<file path="config.mk">
export PLATFORM = ihp-sg13g2
export DESIGN_NAME = pwm_timer_mc
export DESIGN_NICKNAME = d
export VERILOG_FILES = /design/src/rtl/pwm_timer_pkg.sv /design/src/rtl/pwm_channel.sv /design/src/rtl/pwm_timer_mc.sv
export SDC_FILE = /design/constraint.sdc
export NUM_CORES = 1
export LEC_CHECK = 0
export BUFFER_PORTS_ARGS = -buffer_cell sg13g2_buf_2
export CAP_MARGIN = 20
export CORE_UTILIZATION = 55
export DETAILED_ROUTE_END_ITERATION = 16
export HOLD_SLACK_MARGIN = 0.15
export PLACE_DENSITY_LB_ADDON = 0.25
export SLEW_MARGIN = 20
export SYNTH_ARGS = -nofsm -noshare
export SYNTH_HDL_FRONTEND = slang
export SYNTH_SLANG_ARGS = --single-unit
</file>
<file path="constraint.sdc">
create_clock -name i_clk -period 6.09 [get_ports i_clk]
set_input_delay 0.609 -clock i_clk [delete_from_list [all_inputs] [get_ports i_clk]]
set_output_delay 0.609 -clock i_clk [all_outputs]
set_load 0.005 [all_outputs]
</file>
<file path="src/rtl/pwm_timer_pkg.sv">
// pwm_timer_pkg: register offsets, CTRL bit indices and channel state
// shared by the multi-channel PWM timer and its per-channel engine.
package pwm_timer_pkg;

  localparam logic [1:0] REG_PERIOD = 2'd0;
  localparam logic [1:0] REG_DUTY   = 2'd1;
  localparam logic [1:0] REG_STOP   = 2'd2;
  localparam logic [1:0] REG_CTRL   = 2'd3;

  localparam int CTRL_INV  = 0;
  localparam int CTRL_AUTO = 1;

  typedef enum logic [1:0] {
    IDLE = 2'd0,
    RUN  = 2'd1,
    DONE = 2'd2
  } state_e;

endpackage

</file>
<file path="src/rtl/pwm_channel.sv">
// pwm_channel: one PWM timer channel (shadow/active regs, counters, FSM).
// Ports: i_clk/i_rstn, i_we/i_reg/i_wdata write, i_start/i_stop, o_pwm/o_timer_end/o_busy.
module pwm_channel
  import pwm_timer_pkg::*;
#(
  parameter int CNT_W = 16,
  parameter int CYC_W = 8
) (
  input  logic             i_clk,
  input  logic             i_rstn,
  input  logic             i_we,
  input  logic [1:0]       i_reg,
  input  logic [CNT_W-1:0] i_wdata,
  input  logic             i_start,
  input  logic             i_stop,
  output logic             o_pwm,
  output logic             o_timer_end,
  output logic             o_busy
);

  state_e           state_q, state_d;
  logic [CNT_W-1:0] per_sh_q, per_sh_d;
  logic [CNT_W-1:0] duty_sh_q, duty_sh_d;
  logic [CYC_W-1:0] stop_sh_q, stop_sh_d;
  logic [1:0]       ctrl_q, ctrl_d;
  logic [CNT_W-1:0] per_act_q, per_act_d;
  logic [CNT_W-1:0] duty_act_q, duty_act_d;
  logic [CYC_W-1:0] stop_act_q, stop_act_d;
  logic [CNT_W-1:0] cnt_q, cnt_d;
  logic [CYC_W-1:0] cyc_q, cyc_d;
  logic             pwm_q, pwm_d;
  logic             tend_q, tend_d;
  logic             load;
  logic             wrap;
  logic             last;

  always_comb begin
    state_d    = state_q;
    per_sh_d   = per_sh_q;
    duty_sh_d  = duty_sh_q;
    stop_sh_d  = stop_sh_q;
    ctrl_d     = ctrl_q;
    per_act_d  = per_act_q;
    duty_act_d = duty_act_q;
    stop_act_d = stop_act_q;
    cnt_d      = cnt_q;
    cyc_d      = cyc_q;
    tend_d     = 1'b0;
    load       = 1'b0;

    if (i_we) begin
      unique case (1'b1)
        (i_reg == REG_PERIOD): per_sh_d  = i_wdata;
        (i_reg == REG_DUTY):   duty_sh_d = i_wdata;
        (i_reg == REG_STOP):   stop_sh_d = i_wdata[CYC_W-1:0];
        (i_reg == REG_CTRL):   ctrl_d    = i_wdata[1:0];
      endcase
    end

    wrap = (cnt_q == per_act_q - CNT_W'(1));
    last = (stop_act_q != '0) &&
           (cyc_q + CYC_W'(1) == stop_act_q);

    unique case (state_q)
      IDLE: begin
        cnt_d = '0;
        cyc_d = '0;
        // Loads from *_d so a same-cycle write is picked up.
        if (i_start && per_sh_d != '0) begin
          state_d = RUN;
          load    = 1'b1;
        end
      end
      RUN: begin
        if (wrap) begin
          cnt_d = '0;
          if (last) begin
            tend_d = 1'b1;
            cyc_d  = '0;
            if (ctrl_d[CTRL_AUTO]) begin
              load = 1'b1;
            end else begin
              state_d = DONE;
            end
          end else begin
            load = 1'b1;
            if (cyc_q != '1) begin
              cyc_d = cyc_q + CYC_W'(1);
            end
          end
        end else begin
          cnt_d = cnt_q + CNT_W'(1);
        end
      end
      DONE: begin
        state_d = IDLE;
        cnt_d   = '0;
        cyc_d   = '0;
      end
      default: begin
        state_d = IDLE;
        cnt_d   = '0;
        cyc_d   = '0;
      end
    endcase

    if (i_stop) begin
      state_d = IDLE;
      cnt_d   = '0;
      cyc_d   = '0;
      tend_d  = 1'b0;
    end

    if (load) begin
      per_act_d  = per_sh_d;
      duty_act_d = duty_sh_d;
      stop_act_d = stop_sh_d;
    end

    pwm_d = ((state_d == RUN) && (cnt_d < duty_act_d))
            ^ ctrl_d[CTRL_INV];
  end

  always_ff @(posedge i_clk) begin
    if (!i_rstn) begin
      state_q    <= IDLE;
      per_sh_q   <= '0;
      duty_sh_q  <= '0;
      stop_sh_q  <= '0;
      ctrl_q     <= '0;
      per_act_q  <= '0;
      duty_act_q <= '0;
      stop_act_q <= '0;
      cnt_q      <= '0;
      cyc_q      <= '0;
      pwm_q      <= 1'b0;
      tend_q     <= 1'b0;
    end else begin
      state_q    <= state_d;
      per_sh_q   <= per_sh_d;
      duty_sh_q  <= duty_sh_d;
      stop_sh_q  <= stop_sh_d;
      ctrl_q     <= ctrl_d;
      per_act_q  <= per_act_d;
      duty_act_q <= duty_act_d;
      stop_act_q <= stop_act_d;
      cnt_q      <= cnt_d;
      cyc_q      <= cyc_d;
      pwm_q      <= pwm_d;
      tend_q     <= tend_d;
    end
  end

  assign o_pwm       = pwm_q;
  assign o_timer_end = tend_q;
  assign o_busy      = (state_q == RUN);

endmodule

</file>
<file path="src/rtl/pwm_timer_mc.sv">
// pwm_timer_mc: N_CH PWM timers behind a write bus; i_addr[1:0] selects the
// register, upper bits the channel; outputs o_pwm/o_timer_end/o_busy per channel.
module pwm_timer_mc
  import pwm_timer_pkg::*;
#(
  parameter int CNT_W  = 16,
  parameter int N_CH   = 4,
  parameter int CYC_W  = 8,
  parameter int ADDR_W = $clog2(N_CH) + 2
) (
  input  logic              i_clk,
  input  logic              i_rstn,
  input  logic              i_we,
  input  logic [ADDR_W-1:0] i_addr,
  input  logic [CNT_W-1:0]  i_wdata,
  input  logic [N_CH-1:0]   i_start,
  input  logic [N_CH-1:0]   i_stop,
  output logic [N_CH-1:0]   o_pwm,
  output logic [N_CH-1:0]   o_timer_end,
  output logic [N_CH-1:0]   o_busy
);

  localparam int CH_W = (ADDR_W > 2) ? ADDR_W - 2 : 1;

  logic [CH_W-1:0] ch_idx;
  logic [N_CH-1:0] we_vec;

  if (ADDR_W > 2) begin : g_idx
    assign ch_idx = i_addr[ADDR_W-1:2];
  end else begin : g_idx0
    assign ch_idx = '0;
  end

  // Indices past N_CH match no channel, so those writes drop.
  always_comb begin
    we_vec = '0;
    for (int i = 0; i < N_CH; i++) begin
      we_vec[i] = i_we && (int'(ch_idx) == i);
    end
  end

  for (genvar g = 0; g < N_CH; g++) begin : g_ch
    pwm_channel #(
      .CNT_W(CNT_W),
      .CYC_W(CYC_W)
    ) u_ch (
      .i_clk      (i_clk),
      .i_rstn     (i_rstn),
      .i_we       (we_vec[g]),
      .i_reg      (i_addr[1:0]),
      .i_wdata    (i_wdata),
      .i_start    (i_start[g]),
      .i_stop     (i_stop[g]),
      .o_pwm      (o_pwm[g]),
      .o_timer_end(o_timer_end[g]),
      .o_busy     (o_busy[g])
    );
  end

endmodule

</file>
<file path="ihp-sg13g2_excerpts/config.mk">
# From ihp-sg13g2/config.mk (excerpt)
# A value set with ?= is a default, which the design's own settings replace.
export DONT_USE_CELLS += \
sg13g2_lgcp_1 \
sg13g2_sighold \
sg13g2_slgcp_1 \
sg13g2_dfrbp_2
export CORE_MARGIN ?= 17.5
export PLACE_DENSITY ?= 0.65
export MIN_ROUTING_LAYER    ?= Metal2
export MAX_ROUTING_LAYER    ?= Metal5
</file>
<file path="ihp-sg13g2_excerpts/tech.lef">
# From ihp-sg13g2/lef/sg13g2_tech.lef (excerpt)
LAYER Metal2
  TYPE ROUTING ;
  DIRECTION VERTICAL ;
  PITCH 0.48 ;
  WIDTH 0.20 ;
END Metal2
LAYER Metal3
  TYPE ROUTING ;
  DIRECTION HORIZONTAL ;
  PITCH 0.42 ;
  WIDTH 0.20 ;
END Metal3
LAYER Metal4
  TYPE ROUTING ;
  DIRECTION VERTICAL ;
  PITCH 0.48 ;
  WIDTH 0.20 ;
END Metal4
LAYER Metal5
  TYPE ROUTING ;
  DIRECTION HORIZONTAL ;
  PITCH 0.42 ;
  WIDTH 0.20 ;
END Metal5
# From ihp-sg13g2/lef/sg13g2_stdcell.lef (excerpt)
SITE CoreSite
  CLASS CORE ;
  SIZE 0.48 BY 3.78 ;
END CoreSite
</file>
<file path="ihp-sg13g2_excerpts/setRC.tcl">
# From ihp-sg13g2/setRC.tcl (excerpt)
# Resistance in kohm and capacitance in pF, per um of wire. Final timing uses extracted values instead.
set_layer_rc -layer Metal2 -resistance 2.53519E-03 -capacitance 1.69121E-04
set_layer_rc -layer Metal3 -resistance 1.54329E-03 -capacitance 1.82832E-04
set_layer_rc -layer Metal4 -resistance 6.31424E-04 -capacitance 1.66454E-04
set_layer_rc -layer Metal5 -resistance 6.84051E-04 -capacitance 8.57431E-05
set_wire_rc -signal -resistance 2.07259E-03 -capacitance 1.73072E-04
set_wire_rc -clock -resistance 2.48603E-03 -capacitance 1.44812E-04
</file>
<file path="ihp-sg13g2_excerpts/cells.lib">
/* Parts of the Liberty data used for synthesis and timing (excerpt, values as in the source). It
   holds, for a selection of cell families, the type with the most instances after synthesis (run
   1). It also covers part of the worst setup path after synthesis (run 1). Some of that path's arcs
   have their delay table, in full. Where several tables fit an arc's edges, the slowest sets its
   delay; tables that set no delay on this path are left out. The other tables are samples, cut to
   their first index points. Other cells, attributes and tables are omitted. */
/* ihp-sg13g2/lib/sg13g2_stdcell_typ_1p20V_25C.lib */
library (sg13g2_stdcell_typ_1p20V_25C) {
  delay_model : table_lookup;
  capacitive_load_unit (1,pf);
  leakage_power_unit : "1pW";
  time_unit : "1ns";
  voltage_unit : "1V";
  nom_temperature : 25;
  nom_voltage : 1.2;
  operating_conditions (sg13g2_stdcell_typ_1p20V_25C) {
    process : 1;
    temperature : 25;
    voltage : 1.2;
  }
  lu_table_template (TIMING_DELAY_7x7ds1) {
    variable_1 : input_net_transition;
    variable_2 : total_output_net_capacitance;
  }
  power_lut_template (passive_POWER_7x1ds1) {
    variable_1 : input_transition_time;
  }
  cell (sg13g2_buf_1) {
    area : 7.2576;
    cell_leakage_power : 110.317;
    pin (X) {
      direction : "output";
      function : "A";
      max_capacitance : 0.3;
    }
    pin (A) {
      direction : "input";
      capacitance : 0.00226339;
    }
  }
  cell (sg13g2_dfrbpq_1) {
    area : 48.9888;
    cell_leakage_power : 510.516;
    pin (Q) {
      direction : "output";
      function : "IQ";
      max_capacitance : 0.3;
    }
    pin (CLK) {
      direction : "input";
      capacitance : 0.00276968;
      internal_power () {
        rise_power (passive_POWER_7x1ds1) {
          index_1 ("0.0186, 0.0966, 0.174");
          values ( \
            "0.0110468, 0.0106605, 0.0106869" \
          );
        }
      }
    }
    pin (D) {
      direction : "input";
      capacitance : 0.00141962;
    }
    pin (RESET_B) {
      direction : "input";
      capacitance : 0.00508666;
    }
    ff (IQ,IQN) {
      clear : "RESET_B'";
      clocked_on : "CLK";
      next_state : "D";
    }
  }
  cell (sg13g2_mux2_1) {
    area : 18.144;
    cell_leakage_power : 246.339;
    pin (X) {
      direction : "output";
      function : "(!S*A0)+(S*A1)";
      max_capacitance : 0.3;
      timing () {
        related_pin : "S";
        timing_sense : positive_unate;
        timing_type : combinational;
        when : "(!A0 * A1)";
        cell_fall (TIMING_DELAY_7x7ds1) {
          index_1 ("0.0186, 0.0966, 0.174, 0.3294, 0.6408, 1.263, 2.5074");
          index_2 ("0.001, 0.0234, 0.039, 0.0648, 0.108, 0.18, 0.3");
          values ( \
            "0.108231, 0.174103, 0.210186, 0.268315, 0.364718, 0.52482, 0.791297", \
            "0.13872, 0.20482, 0.241274, 0.299409, 0.395742, 0.555853, 0.822246", \
            "0.160688, 0.228133, 0.264794, 0.323126, 0.419581, 0.579726, 0.846489", \
            "0.194421, 0.265247, 0.302119, 0.360774, 0.4575, 0.617735, 0.884337", \
            "0.242293, 0.319649, 0.357619, 0.416473, 0.513441, 0.673999, 0.940927", \
            "0.305747, 0.394415, 0.434667, 0.494957, 0.591891, 0.752426, 1.01931", \
            "0.392534, 0.498699, 0.543199, 0.606752, 0.705641, 0.86717, 1.13446" \
          );
        }
      }
      timing () {
        related_pin : "S";
        timing_sense : negative_unate;
        timing_type : combinational;
        when : "(A0 * !A1)";
        cell_fall (TIMING_DELAY_7x7ds1) {
          index_1 ("0.0186, 0.0966, 0.174, 0.3294, 0.6408, 1.263, 2.5074");
          index_2 ("0.001, 0.0234, 0.039, 0.0648, 0.108, 0.18, 0.3");
          values ( \
            "0.138607, 0.204684, 0.240811, 0.299048, 0.395457, 0.555442, 0.821987", \
            "0.171992, 0.237997, 0.274246, 0.332492, 0.428918, 0.58914, 0.855724", \
            "0.193266, 0.259153, 0.295551, 0.353757, 0.450214, 0.610351, 0.876965", \
            "0.223782, 0.289763, 0.326061, 0.384371, 0.480781, 0.640974, 0.90745", \
            "0.268417, 0.334422, 0.370815, 0.429111, 0.525507, 0.685743, 0.952196", \
            "0.330238, 0.396961, 0.433315, 0.491585, 0.588106, 0.748273, 1.01484", \
            "0.412935, 0.481315, 0.517845, 0.576458, 0.672935, 0.833431, 1.0999" \
          );
        }
      }
    }
    pin (A0) {
      direction : "input";
      capacitance : 0.00278055;
    }
    pin (A1) {
      direction : "input";
      capacitance : 0.00288461;
    }
    pin (S) {
      direction : "input";
      capacitance : 0.00505031;
    }
  }
  cell (sg13g2_nor2_1) {
    area : 7.2576;
    cell_leakage_power : 82.9235;
    pin (Y) {
      direction : "output";
      function : "!(A+B)";
      max_capacitance : 0.3;
    }
    pin (A) {
      direction : "input";
      capacitance : 0.00304068;
    }
    pin (B) {
      direction : "input";
      capacitance : 0.00291906;
    }
  }
  cell (sg13g2_nor3_1) {
    area : 9.072;
    pin (Y) {
      direction : "output";
      function : "!(A+B+C)";
      max_capacitance : 0.3;
      timing () {
        related_pin : "C";
        timing_sense : negative_unate;
        timing_type : combinational;
        cell_rise (TIMING_DELAY_7x7ds1) {
          index_1 ("0.0186, 0.0966, 0.174, 0.3294, 0.6408, 1.263, 2.5074");
          index_2 ("0.001, 0.0234, 0.039, 0.0648, 0.108, 0.18, 0.3");
          values ( \
            "0.05497, 0.255903, 0.392517, 0.618077, 0.995398, 1.62475, 2.67217", \
            "0.079928, 0.28532, 0.42247, 0.648649, 1.02742, 1.6559, 2.70405", \
            "0.0963977, 0.315647, 0.452484, 0.678887, 1.0568, 1.68655, 2.73439", \
            "0.11943, 0.375461, 0.516709, 0.74326, 1.12112, 1.75048, 2.79877", \
            "0.152682, 0.473243, 0.633798, 0.873176, 1.25466, 1.88333, 2.93113", \
            "0.200094, 0.611651, 0.809913, 1.09075, 1.50509, 2.14683, 3.19143", \
            "0.268871, 0.802406, 1.05985, 1.41127, 1.91209, 2.6306, 3.7215" \
          );
        }
      }
    }
    pin (A) {
      direction : "input";
      capacitance : 0.00301098;
    }
    pin (B) {
      direction : "input";
      capacitance : 0.00302226;
    }
    pin (C) {
      direction : "input";
      capacitance : 0.00289876;
    }
  }
  cell (sg13g2_or4_1) {
    area : 14.5152;
    pin (X) {
      direction : "output";
      function : "(A+B+C+D)";
      max_capacitance : 0.3;
      timing () {
        related_pin : "A";
        timing_sense : positive_unate;
        timing_type : combinational;
        cell_rise (TIMING_DELAY_7x7ds1) {
          index_1 ("0.0186, 0.0966, 0.174, 0.3294, 0.6408, 1.263, 2.5074");
          index_2 ("0.001, 0.0234, 0.039, 0.0648, 0.108, 0.18, 0.3");
          values ( \
            "0.06755, 0.137191, 0.181376, 0.253754, 0.374124, 0.573957, 0.906342", \
            "0.11063, 0.180118, 0.224318, 0.296609, 0.416869, 0.616705, 0.949453", \
            "0.140399, 0.211122, 0.255161, 0.327415, 0.4478, 0.64793, 0.980178", \
            "0.184615, 0.257854, 0.301954, 0.374176, 0.493989, 0.693907, 1.02624", \
            "0.248172, 0.327626, 0.371061, 0.442376, 0.561968, 0.76142, 1.09428", \
            "0.332835, 0.426097, 0.469026, 0.540406, 0.659836, 0.858602, 1.19016", \
            "0.443045, 0.556903, 0.60382, 0.675126, 0.794658, 0.993537, 1.32518" \
          );
        }
      }
    }
    pin (A) {
      direction : "input";
      capacitance : 0.00258785;
    }
    pin (B) {
      direction : "input";
      capacitance : 0.00249715;
    }
    pin (C) {
      direction : "input";
      capacitance : 0.00246439;
    }
    pin (D) {
      direction : "input";
      capacitance : 0.00238229;
    }
  }
}
</file>
# Cells and area after synthesis (run 1), for the excerpt's cell types
[synth_cell_usage]
columns = ["cell_type", "count", "area_um2"]
rows = [
  ["dfrbpq_1", 440, 21555.1],
  ["nor2_1", 405, 2939.3],
  ["buf_1", 366, 2656.3],
  ["mux2_1", 243, 4409.0],
  ["nor3_1", 186, 1687.4],
  ["or4_1", 26, 377.4],
  ["other types (27)", 1787, 17708.6],
  ["total", 3453, 51333.1],
]

# Slew, load and delay along the worst setup path after synthesis (run 1)
# Ideal clock, no wire load.
[synth_path_start]
path_type = "in2reg"
input_arrival_ns = 0.6090
[synth_path_arcs]
columns = ["cell_type", "pins", "edges", "input_slew_ns", "fanout", "output_load_pF", "cell_delay_ns", "t_out_ns"]
rows = [
  ["buf_1", "A -> X", "rise -> rise", 0.0000, 7, 0.0203, 0.0982, 0.7072],
  ["nand3_1", "C -> Y", "rise -> fall", 0.0912, 1, 0.0022, 0.0889, 0.7961],
  ["buf_1", "A -> X", "fall -> fall", 0.0486, 5, 0.0153, 0.1009, 0.8970],
  ["nor3_1", "C -> Y", "fall -> rise", 0.0567, 1, 0.0023, 0.0789, 0.9759],
  ["buf_1", "A -> X", "rise -> rise", 0.0746, 8, 0.0380, 0.1804, 1.1563],
  ["mux2_1", "S -> X", "rise -> fall", 0.1626, 3, 0.0084, 0.2118, 1.3682],
  ["and2_1", "A -> X", "fall -> fall", 0.0514, 1, 0.0022, 0.0736, 1.4417],
  ["buf_1", "A -> X", "fall -> fall", 0.0196, 5, 0.0138, 0.0846, 1.5263],
  ["a21o_1", "B1 -> X", "fall -> fall", 0.0516, 1, 0.0036, 0.1112, 1.6376],
  ["buf_4", "A -> X", "fall -> fall", 0.0295, 9, 0.0484, 0.1006, 1.7382],
  ["buf_8", "A -> X", "fall -> fall", 0.0511, 10, 0.0444, 0.0939, 1.8321],
  ["mux2_1", "S -> X", "fall -> fall", 0.0330, 3, 0.0085, 0.1360, 1.9682],
  ["nor4_1", "B -> Y", "fall -> rise", 0.0515, 1, 0.0030, 0.1456, 2.1137],
  ["nor3_1", "B -> Y", "rise -> fall", 0.1168, 1, 0.0025, 0.0644, 2.1782],
  ["or4_1", "B -> X", "fall -> fall", 0.0393, 1, 0.0030, 0.1960, 2.3741],
  ["a221oi_1", "A2 -> Y", "fall -> rise", 0.0420, 1, 0.0026, 0.1420, 2.5161],
  ["or4_1", "A -> X", "rise -> rise", 0.1054, 1, 0.0051, 0.1267, 2.6429],
  ["mux2_1", "S -> X", "rise -> fall", 0.0363, 1, 0.0014, 0.1474, 2.7903],
]
[synth_capture]
t_arrival_ns = 2.7903
t_required_ns = 5.9683
path_slack_ns = 3.1780

==> out/metrics.cfg, run 1 <==
[routing]
drt_initial_violations = 1666
num_vias = 23500
drt_pre_antenna_iters = 5
via_per_inst = 6.23
drt.antenna.violating_nets = 0
detail_route.wl_per_cell_um = 26.7
drc = 0
routed_wl_mm = 101

[critical_path]
critical_path_arrival_ns = 3.87
cp-start-kind = input pin
worst-setup-path-type = input pin to flip-flop
critical_path_required_ns = 6.26
critical_path_peak_fanout = 8
critPathCaptureType = flip-flop

[job]
cap_violations = 0

[cts]
cts_hold_repair.buffers = 0
clock_tree_from_tritoncts = built
post_cts.repair.setup_buffers = 0
worst_setup_hold_path_clk_slew_ns = 0.03
clock_sink_count = 440
cts.repair.resized = 0
clkLatencyLatePin_ns = 0.30
cts_root_buf = sg13g2_buf_16
cts_made_buffers = 64
clk_path_buf_depth = 3
h-tree-depth = 3

[global_routing]
grt_first_pass_wirelength_mm = 158
grt_antenna_before_repair = 0
track_usage_pct = 11.3
grt.overflow.total = 0
grt_pass1_vias = 23400
grt_start_max_net_pins = 9

[pwr]
power.leakage_nw = 2500
report.power.total_mw = 7.07
vdd_drop_max_uv = 2460
power_density_over_the_cells_nw_per_um2 = 126

[finish]
filler_cell_count = 4945
syn_to_final_growth_pct = 9.07
drive_gt1_share_pct = 3.10
n_antenna_cell = 0
finish.net_count = 3808

[floorplanning]
area_inside_the_core_boundary_um2 = 92200
starting_utilization_of_the_core_area_pct = 55.7
pin_count = 43
num_rows = 80
die_h_um = 341
floorplan.tapcells = 0
die-area_um2 = 116000
die-width_um = 341

[timing]
fin_max_slew_vios = 0
timing.setup.tns_ns = 0
period_minus_slack_ns = 3.69
max_clock_freq_mhz = 271
rsz0062_at_grt = no
fanout_violations = 0
finClkSkew_ns = 0.0117
min_period_over_period_pct = 60.6
setup_violations = 0
worst_case_headroom_to_the_max_slew_limit_pct = 68.7
worst_pin_slew_ns = 0.786
final_hold_viol_count = 0

[worst_hold_path]
holdCritPathClass = flip-flop to flip-flop

[synthesis]
ys_seq_elements = 440
avgSynthCellArea_um2 = 14.9
yosys.area.top_type = sg13g2_dfrbpq_1
synth_sequential_area_ratio_pct = 42.0
synth_ff_type = sg13g2_dfrbpq_1
synth-warning-count = 1
synth_most_common_cell = sg13g2_dfrbpq_1
synth.cell_area_um2 = 51300
syn_inst = 3453
yosysTopAreaCellShare_pct = 42.0
synth_cell_count_leaders = sg13g2_dfrbpq_1, sg13g2_nor2_1, sg13g2_buf_1
post_synth_num_cell_types = 33
synth_area_leaders = sg13g2_dfrbpq_1, sg13g2_mux2_1, sg13g2_nor2_1

[placed_design]
post-dp-hpwl_mm = 78.7
gp_congestion = 0.478
numPortBuffers = 42

[outcome]
outcome = finished clean

## cells by family (layout without fill, tap and decap cells)
logic type / count (synthesis) / after routing / synth area share [%]
buffers and inverters: 561 / 445 / 7.99
muxes: 244 / 244 / 8.66
AOI/OAI and AO/OA: 497 / 497 / 9.88
other: 1 / 440 / 0.0141
DFF: 440 / 440 / 42.0
and+or+nand+nor: 1575 / 1575 / 27.6
xor gates and xnor gates: 135 / 135 / 3.82
## final cells by class
class	count	area [µm²]	area share (%)
inverters	116	631	1.13
multi-input cells	2451	25700	45.8
clock buffers	65	2950	5.27
repair buffers	264	1990	3.56
tie cells	440	3190	5.70
flip-flops and latches	440	21600	38.5
## report_power, final
part,switching (mW),internal [mW]
Clock,0.845,1.55
Sequential,0.0469,4.02
Combinational,0.365,0.244
Total,1.26,5.81
## per-layer routing
| layer | GRT usage [%] | routed length (µm) | share of wire (%) | up-vias |
|---|---|---|---|---|
| Metal4 | 0.219 | 3980 | 3.9 | 14 |
| Metal5 | 0 | 29 | 0.029 | - |
| Metal3 | 18.0 | 44400 | 44 | 620 |
| Metal2 | 27.8 | 52500 | 52 | 10700 |
| Metal1 | - | - | - | 12200 |
## critical path: stages
cell	delay, ns
sg13g2_buf_2	0.12
sg13g2_nor4_1	0.29
sg13g2_nand4_1	0.57
sg13g2_mux2_1	0.32
sg13g2_and2_1	0.14
sg13g2_a21o_1	0.21
sg13g2_buf_1	0.21
sg13g2_buf_1	0.21
sg13g2_mux2_1	0.20
sg13g2_a221oi_1	0.20
sg13g2_nand3b_1	0.12
sg13g2_or4_1	0.20
sg13g2_a221oi_1	0.17
sg13g2_or4_1	0.15
sg13g2_mux2_1	0.15
## through the flow
stage / hold WS [ns] / worst slack [ns] / cell area, µm² / utilization (%) / std cells
6_report: 0.324 / 2.40 / 56000 / 60.7 / 3776
5_1_grt: 0.344 / 2.15 / 56000 / 60.7 / 3776
4_1_cts: 0.327 / 2.48 / 56000 / 60.7 / 3776
3_5_place_dp: 0.316 / 2.16 / 53000 / 57.5 / 3711
3_3_place_gp: 0.316 / 2.26 / 53000 / 57.5 / 3711
2_1_floorplan: 0.283 / 3.18 / 54500 / - / 3892
## worst paths after layout
kind | startpoint | endpoint | slack [ns] | depth (start not counted)
worst min-delay path | g_ch[0].u_ch.stop_act_q[2] | g_ch[0].u_ch.stop_act_q[2] | 0.32 | 2
worst max register to register | g_ch[0].u_ch.per_act_q[1] | g_ch[0].u_ch.o_pwm | 2.49 | 16
worst min register to register | g_ch[0].u_ch.stop_act_q[2] | g_ch[0].u_ch.stop_act_q[2] | 0.32 | 2
worst max-delay path | i_wdata[12] | g_ch[3].u_ch.o_pwm | 2.40 | 15
## cell usage in the layout (no fill, tap or decap), types with 32 or more instances in the layout
master	instances
sg13g2_xor2_1	51
sg13g2_nor4_1	74
sg13g2_a22oi_1	46
sg13g2_or2_1	37
sg13g2_nand2b_1	54
sg13g2_o21ai_1	140
sg13g2_and3_1	32
sg13g2_nor3_1	186
sg13g2_inv_1	116
sg13g2_buf_2	42
sg13g2_nand3_1	85
sg13g2_nand4_1	67
sg13g2_and2_1	229
sg13g2_mux2_1	243
sg13g2_dfrbpq_1	440
sg13g2_a21o_1	42
sg13g2_buf_16	65
sg13g2_a21oi_1	209
sg13g2_buf_1	222
sg13g2_nand3b_1	43
sg13g2_xnor2_1	84
sg13g2_tiehi	440
sg13g2_nor2b_1	78
sg13g2_nor2_1	405
sg13g2_nand2_1	200
sg13g2_a221oi_1	60
## registers in the layout (all words and copies together) (netlist names)
register / flops
g_ch.u_ch.cnt_q: 64
g_ch.u_ch.state_q: 8
g_ch.u_ch.per_sh_q: 64
g_ch.u_ch.o_pwm: 4
g_ch.u_ch.duty_act_q: 64
g_ch.u_ch.cyc_q: 32
g_ch.u_ch.o_timer_end: 4
g_ch.u_ch.per_act_q: 64
g_ch.u_ch.ctrl_q: 8
g_ch.u_ch.stop_sh_q: 32
g_ch.u_ch.stop_act_q: 32
g_ch.u_ch.duty_sh_q: 64
(Power assumes the default switching activity.)
==> run 2: changes to the inputs <==
- clock period: 6.09 -> 3.6 ns (I/O delays scaled with it)
==> run 2 against run 1 <==
Register-to-register slack lost 2.0 ns. Clock power grew 69%. Sequential share of layout area shrank 0.13 points. First-iteration DRC count shrank 8.6%. Clock skew shrank 0.00086 ns. Critical endpoint unchanged.
==> out/metrics.cfg, run 2 (same netlist as run 1, synthesis figures left out) <==
[global_routing]
grt.overflow.total = 0  ; unchanged
grt_start_max_net_pins = 9  ; unchanged
grt_antenna_before_repair = 0  ; unchanged
track_usage_pct = 11.3  ; about the same
grt_first_pass_wirelength_mm = 158  ; about the same
grt_pass1_vias = 23500  ; was 23400

[finish]
finish.net_count = 3831  ; was 3808
final_cell_mix = sg13g2_dfrbpq_1, sg13g2_tiehi, sg13g2_nor2_1  ; unchanged
syn_to_final_growth_pct = 9.43  ; was 9.07%
drive_gt1_share_pct = 3.24  ; was 3.10%
n_antenna_cell = 0  ; unchanged
post-route-util_pct = 60.9  ; was 60.7%
filler_cell_count = 4908  ; was 4945

[timing]
max_clock_freq_mhz = 320
fin_max_slew_vios = 0  ; unchanged
worst_pin_slew_ns = 0.743  ; was 0.786 ns
worst_case_headroom_to_the_max_slew_limit_pct = 70.4  ; was 68.7%
finClkSkew_ns = 0.0108  ; was 0.0117 ns
fanout_violations = 0  ; unchanged
timing.setup.tns_ns = 0  ; unchanged
period_minus_slack_ns = 3.12
setup_ws_ns = 0.478  ; was 2.40 ns
min_period_over_period_pct = 86.7
setup_violations = 0  ; unchanged
final_hold_viol_count = 0  ; unchanged
rsz0062_at_grt = no  ; unchanged

[cts]
cts_root_buf = sg13g2_buf_16  ; unchanged
cts.repair.resized = 0  ; unchanged
clkLatencyLatePin_ns = 0.30  ; about the same
clock_tree_from_tritoncts = built  ; unchanged
worst_setup_hold_path_clk_slew_ns = 0.03  ; about the same
cts_hold_repair.buffers = 0  ; unchanged
clock_sink_count = 440  ; unchanged
clk_path_buf_depth = 3  ; unchanged
cts_made_buffers = 64  ; unchanged
h-tree-depth = 3  ; unchanged
post_cts.repair.setup_buffers = 0  ; unchanged

[critical_path]
cp-start-kind = flip-flop  ; was input pin
critical_path.reg2reg.endpoint = g_ch[3].u_ch.o_pwm  ; was g_ch[0].u_ch.o_pwm
slowest_delay_ns = 0.30  ; was 0.57 ns
crit_slowest_cell = sg13g2_nor3_1  ; was sg13g2_nand4_1
r2r-start = g_ch[3].u_ch.cyc_q[0]  ; was g_ch[0].u_ch.per_act_q[1]
critPathCaptureType = flip-flop  ; unchanged
critical_path_arrival_ns = 3.29  ; was 3.87 ns
critical_path_peak_fanout = 8  ; unchanged
reg2reg_setup_slack_ns = 0.48  ; was 2.49 ns
worst-setup-path-type = flip-flop to flip-flop  ; was input pin to flip-flop
worstRegToRegCells = 15  ; was 16
cp_cell_sequence = buf_1, nand3_1, nor3_1, or3_1, a22oi_1, a22oi_1, a21o_1, buf_1, mux2_1, a221oi_1, nand3b_1, or4_1, a221oi_1, or4_1, mux2_1  ; was buf_2, nor4_1, nand4_1, mux2_1, and2_1, a21o_1, buf_1, buf_1, mux2_1, a221oi_1, nand3b_1, or4_1, a221oi_1, or4_1, mux2_1
critical_path_required_ns = 3.77  ; was 6.26 ns

[pwr]
vdd_drop_max_uv = 4190  ; was 2460 µV
power.leakage_nw = 2500  ; about the same
power_density_over_the_cells_nw_per_um2 = 213  ; was 126 nW/µm²

[routing]
routed_wl_mm = 101  ; about the same
drt.antenna.violating_nets = 0  ; unchanged
via_per_inst = 6.24  ; was 6.23
wl_metal3_mm = 44.7  ; was 44.4 mm
drt_pre_antenna_iters = 5  ; unchanged
route.layer.metal2.wl_mm = 52.3  ; was 52.5 mm
route.metal4.wl_mm = 4.10  ; was 3.98 mm
num_vias = 23700  ; was 23500
drt_initial_violations = 1522  ; was 1666
drc = 0  ; unchanged
detail_route.wl_per_cell_um = 26.7  ; about the same

[placed_design]
post-place-ws_ns = 0.362  ; was 2.16 ns
gp_congestion = 0.488  ; was 0.478
post-dp-hpwl_mm = 78.7  ; about the same
numPortBuffers = 42  ; unchanged

[worst_hold_path]
hold_path_end = g_ch[2].u_ch.cnt_q[0]  ; was g_ch[0].u_ch.stop_act_q[2]
worst_min_path_start = g_ch[2].u_ch.cnt_q[0]  ; was g_ch[0].u_ch.stop_act_q[2]
holdCritPathClass = flip-flop to flip-flop  ; unchanged
hold-path-cell-count = 1  ; was 2

[floorplanning]
starting_utilization_of_the_core_area_pct = 55.7  ; unchanged
die-width_um = 341  ; unchanged
num_rows = 80  ; unchanged
die-area_um2 = 116000  ; unchanged
area_inside_the_core_boundary_um2 = 92200  ; unchanged
die_h_um = 341  ; unchanged
pin_count = 43  ; unchanged
floorplan.tapcells = 0  ; unchanged

[job]
cap_violations = 0  ; unchanged

[outcome]
outcome = finished clean  ; unchanged

-- run 2: cell types whose count changed in the layout (fill, tap and decap cells not counted) --
cell / delta
sg13g2_buf_2: +5
sg13g2_buf_4: +1
sg13g2_buf_1: +17
-- run 2: metrics by stage --
| stage | area (µm²) | total power [mW] | hold slack (ns) | std cells |
|---|---|---|---|---|
| final | 56200 | 12.0 | 0.272 | 3799 |
| after global routing | 56200 | 12.3 | 0.237 | 3799 |
| after global placement | 53200 | 7.93 | 0.258 | 3734 |
| after detailed placement | 53200 | 7.95 | 0.266 | 3734 |
| after CTS | 56200 | 12.0 | 0.237 | 3799 |
| after floorplan | 54500 | 7.72 | 0.283 | 3892 |
-- run 2: cell type report --
type | instances | area, µm² | area share [%]
inverters | 116 | 631 | 1.12
flip-flops and latches | 440 | 21600 | 38.4
repair buffers | 287 | 2180 | 3.87
multi-input cells | 2451 | 25700 | 45.7
clock buffers | 65 | 2950 | 5.25
tie cells | 440 | 3190 | 5.68
-- run 2: layer usage --
layer	vias to the layer above	global-route usage (%)	part of all wire (%)
Metal3	634	17.8	44
Metal4	8	0.302	4.1
Metal1	12300	-	-
Metal5	-	0.0353	0.14
Metal2	10800	27.8	52
-- run 2: power breakdown --
| part | internal (mW) | switching, mW |
|---|---|---|
| Clock | 2.62 | 1.44 |
| Sequential | 6.80 | 0.0784 |
| Combinational | 0.418 | 0.620 |
| Total | 9.84 | 2.13 |
-- run 2: worst max-delay path by stage --
stage,cells after the start,slack (ns),start,endpoint
2_1_floorplan,18,0.94,i_addr[2],g_ch[3].u_ch.o_pwm
6_report,15,0.48,g_ch[3].u_ch.cyc_q[0],g_ch[3].u_ch.o_pwm
3_5_place_dp,14,0.36,i_addr[2],g_ch[2].u_ch.o_pwm
5_1_grt,15,0.18,g_ch[3].u_ch.cyc_q[0],g_ch[3].u_ch.o_pwm
4_1_cts,15,0.48,g_ch[3].u_ch.cyc_q[0],g_ch[3].u_ch.o_pwm
3_3_place_gp,14,0.37,i_addr[2],g_ch[2].u_ch.o_pwm
-- run 2: worst max-delay path: cells and delay by family (launching register included) --
family / cells / cell delay (ns)
multiplexers: 2 / 0.40
AND/OR/NAND/NOR: 6 / 1.11
buffers and inverters: 2 / 0.38
AO/OA/AOI/OAI: 5 / 0.92
flip-flops: 1 / 0.19
==> run 3: changes to the inputs <==
- ABC_AREA: not set -> 1
==> run 3 against run 2 <==
Hold slack improved by 0.034 ns. Utilization rose by 2.7 points. First-iteration DRC count fell by 42%. Total power rose by 2.5%. Via count fell by 18%. Combinational power rose by 18%. Register-to-register slack got worse by 0.07 ns. Clock power barely moved.
==> out/metrics.cfg, run 3 <==
[cts]
cts.repair.resized = 0  ; unchanged
post_cts.repair.setup_buffers = 0  ; unchanged
cts_root_buf = sg13g2_buf_16  ; unchanged
clkLatencyLatePin_ns = 0.29  ; was 0.30 ns
clk_path_buf_depth = 3  ; unchanged
h-tree-depth = 3  ; unchanged
worst_setup_hold_path_clk_slew_ns = 0.03  ; about the same
clock_tree_from_tritoncts = built  ; unchanged
clock_sink_count = 440  ; unchanged
cts_hold_repair.buffers = 0  ; unchanged
cts_made_buffers = 64  ; unchanged

[pwr]
power.leakage_nw = 2000  ; was 2500 nW
vdd_drop_max_uv = 5880  ; was 4190 µV
power_density_over_the_cells_nw_per_um2 = 250  ; was 213 nW/µm²

[finish]
layoutNonFillerInstCount = 3468  ; was 3799
n_antenna_cell = 0  ; unchanged
layout_commonest_cell = sg13g2_nor2_1
syn_to_final_growth_pct = 13.7  ; was 9.43%
filler_cell_count = 3942  ; was 4908
final_cell_mix = sg13g2_nor2_1, sg13g2_dfrbpq_1, sg13g2_tiehi  ; was sg13g2_dfrbpq_1, sg13g2_tiehi, sg13g2_nor2_1
finish.net_count = 3500  ; was 3831
drive_gt1_share_pct = 9.17  ; was 3.24%

[timing]
setup_ws_ns = 0.411  ; was 0.478 ns
timing.setup.tns_ns = 0  ; unchanged
max_clock_freq_mhz = 314  ; was 320 MHz
rsz0062_at_grt = no  ; unchanged
period_minus_slack_ns = 3.19  ; was 3.12 ns
worst_case_headroom_to_the_max_slew_limit_pct = 82.0  ; was 70.4%
final_hold_viol_count = 0  ; unchanged
fin_max_slew_vios = 0  ; unchanged
min_period_over_period_pct = 88.6  ; was 86.7%
fanout_violations = 0  ; unchanged
finClkSkew_ns = 0.0110  ; was 0.0108 ns
worst_pin_slew_ns = 0.452  ; was 0.743 ns
setup_violations = 0  ; unchanged

[critical_path]
critical_path_required_ns = 3.76  ; was 3.77 ns
cp-start-kind = flip-flop  ; unchanged
worst-setup-path-type = flip-flop to flip-flop  ; unchanged
critical_path_arrival_ns = 3.35  ; was 3.29 ns
critical_path_peak_fanout = 8  ; unchanged
critPathCaptureType = flip-flop  ; unchanged

[routing]
drt_initial_violations = 876  ; was 1522
drt.antenna.violating_nets = 0  ; unchanged
drt_pre_antenna_iters = 4  ; was 5
num_vias = 19400  ; was 23700
drc = 0  ; unchanged
via_per_inst = 5.61  ; was 6.24
detail_route.wl_per_cell_um = 23.2  ; was 26.7 µm
routed_wl_mm = 80.6  ; was 101 mm

[floorplanning]
die_h_um = 315  ; was 341 µm
num_rows = 73  ; was 80
starting_utilization_of_the_core_area_pct = 56.0  ; was 55.7%
die-width_um = 315  ; was 341 µm
floorplan.tapcells = 0  ; unchanged
area_inside_the_core_boundary_um2 = 77200  ; was 92200 µm²
die-area_um2 = 99400  ; was 116000 µm²
pin_count = 43  ; unchanged

[synthesis]
synth_cell_count_leaders = sg13g2_nor2_1, sg13g2_dfrbpq_1, sg13g2_nand2_1  ; was sg13g2_dfrbpq_1, sg13g2_nor2_1, sg13g2_buf_1
synth_most_common_cell = sg13g2_nor2_1  ; was sg13g2_dfrbpq_1
avgSynthCellArea_um2 = 14.9  ; about the same
synth_area_leaders = sg13g2_dfrbpq_1, sg13g2_nor2_1, sg13g2_a21oi_1  ; was sg13g2_dfrbpq_1, sg13g2_mux2_1, sg13g2_nor2_1
synth_sequential_area_ratio_pct = 49.9  ; was 42.0%
yosys.area.top_type = sg13g2_dfrbpq_1  ; unchanged
ys_seq_elements = 440  ; unchanged
post_synth_num_cell_types = 39  ; was 33
synth.cell_area_um2 = 43200  ; was 51300 µm²
yosysTopAreaCellShare_pct = 49.9  ; was 42.0%
synth_ff_type = sg13g2_dfrbpq_1  ; unchanged
synth-warning-count = 1  ; unchanged
syn_inst = 2909  ; was 3453

[placed_design]
gp_congestion = 0.473  ; was 0.488
post-dp-hpwl_mm = 63.1  ; was 78.7 mm
post-place-cells = 3403  ; was 3734
post-place-ws_ns = 0.191  ; was 0.362 ns
numPortBuffers = 42  ; unchanged

[global_routing]
grt.overflow.total = 0  ; unchanged
track_usage_pct = 10.6  ; was 11.3%
grt_antenna_before_repair = 0  ; unchanged
grt_first_pass_wirelength_mm = 127  ; was 158 mm
grt_start_max_net_pins = 9  ; unchanged
grt_pass1_vias = 19200  ; was 23500

[worst_hold_path]
holdCritPathClass = flip-flop to flip-flop  ; unchanged

[job]
cap_violations = 0  ; unchanged

[outcome]
outcome = finished clean  ; unchanged

==> run 3: cell types whose count changed after synthesis, sizes merged, moves of 39 or more <==
cell and change:
nor2 +270, buf -262, mux2 -243, and2 -198, nand2 +171, inv +145, nor3 -105, a21oi +83
nor4 -69, a221oi -53, nor2b -39
==> run 3: per-stage QoR <==
stage                     hold slack [ns]  power, mW  util [%]  area (µm²)
after detailed placement            0.301       8.26      59.8       46200
after floorplan                     0.282       8.04         -       46400
after global routing                0.276       12.6      63.7       49200
after global placement              0.297       8.23      59.8       46200
after CTS                           0.263       12.3      63.7       49200
final                               0.306       12.3      63.7       49200
==> run 3: layer usage <==
| layer | track usage, % | vias to the layer above | wire, µm |
|---|---|---|---|
| Metal3 | 16.2 | 438 | 34200 |
| Metal5 | 0 | - | 0 |
| Metal2 | 26.9 | 8695 | 43400 |
| Metal1 | - | 10300 | - |
| Metal4 | 0.249 | 0 | 3010 |
==> run 3: kinds of logic (layout without fill, tap and decap cells) <==
| family | after synthesis | count (layout) | share of synthesized area (%) |
|---|---|---|---|
| XOR/XNOR | 102 | 102 | 3.42 |
| flip-flops | 440 | 440 | 49.9 |
| AO/OA/AOI/OAI | 527 | 527 | 11.6 |
| other | 1 | 440 | 0.0168 |
| buffers and inverters | 444 | 564 | 8.25 |
| AND/OR/NAND/NOR | 1395 | 1395 | 26.8 |
==> run 3: layout make-up <==
type	instances	area, µm²	share of cell area, %
clock buffer	65	2950	6.00
inverter	261	1500	3.05
multi-input combinational	2024	18100	36.8
sequential	440	21600	43.9
tie	440	3190	6.50
timing repair buffer	238	1860	3.78
==> run 3: final timing paths <==
kind                             startpoint                     to  slack, ns  depth (start not counted)
setup / recovery  g_ch[0].u_ch.per_act_q[0]     g_ch[0].u_ch.o_pwm       0.41                         27
hold / removal        g_ch[3].u_ch.cyc_q[7]  g_ch[3].u_ch.cyc_q[7]       0.31                          2
setup reg to reg  g_ch[0].u_ch.per_act_q[0]     g_ch[0].u_ch.o_pwm       0.41                         27
hold reg to reg       g_ch[3].u_ch.cyc_q[7]  g_ch[3].u_ch.cyc_q[7]       0.31                          2
==> run 3: critical path, stage by stage, from the launching register on <==
cell	delay [ns]
sg13g2_dfrbpq_1	0.22
sg13g2_nor2_2	0.12
sg13g2_nand3_1	0.16
sg13g2_nor2_2	0.08
sg13g2_nand2b_2	0.07
sg13g2_nor2_2	0.06
sg13g2_nand2b_2	0.07
sg13g2_nor2_2	0.10
sg13g2_nand3b_1	0.18
sg13g2_nand2_1	0.09
sg13g2_xnor2_1	0.10
sg13g2_nand3_1	0.12
sg13g2_nor3_2	0.11
sg13g2_nand4_1	0.23
sg13g2_nand2_2	0.18
sg13g2_buf_1	0.18
sg13g2_buf_1	0.13
sg13g2_nand2_2	0.05
sg13g2_o21ai_1	0.09
sg13g2_xnor2_1	0.13
sg13g2_nand4_1	0.13
sg13g2_or2_1	0.13
sg13g2_and3_1	0.07
sg13g2_nand2_1	0.05
sg13g2_nand2_2	0.06
sg13g2_nand2_1	0.05
sg13g2_nor2b_2	0.03
sg13g2_nor2_2	0.06
==> run 3: power breakdown <==
group	internal [mW]	switching, mW
clock	2.62	1.42
sequential	6.90	0.0960
combinational	0.446	0.785
total	9.97	2.30
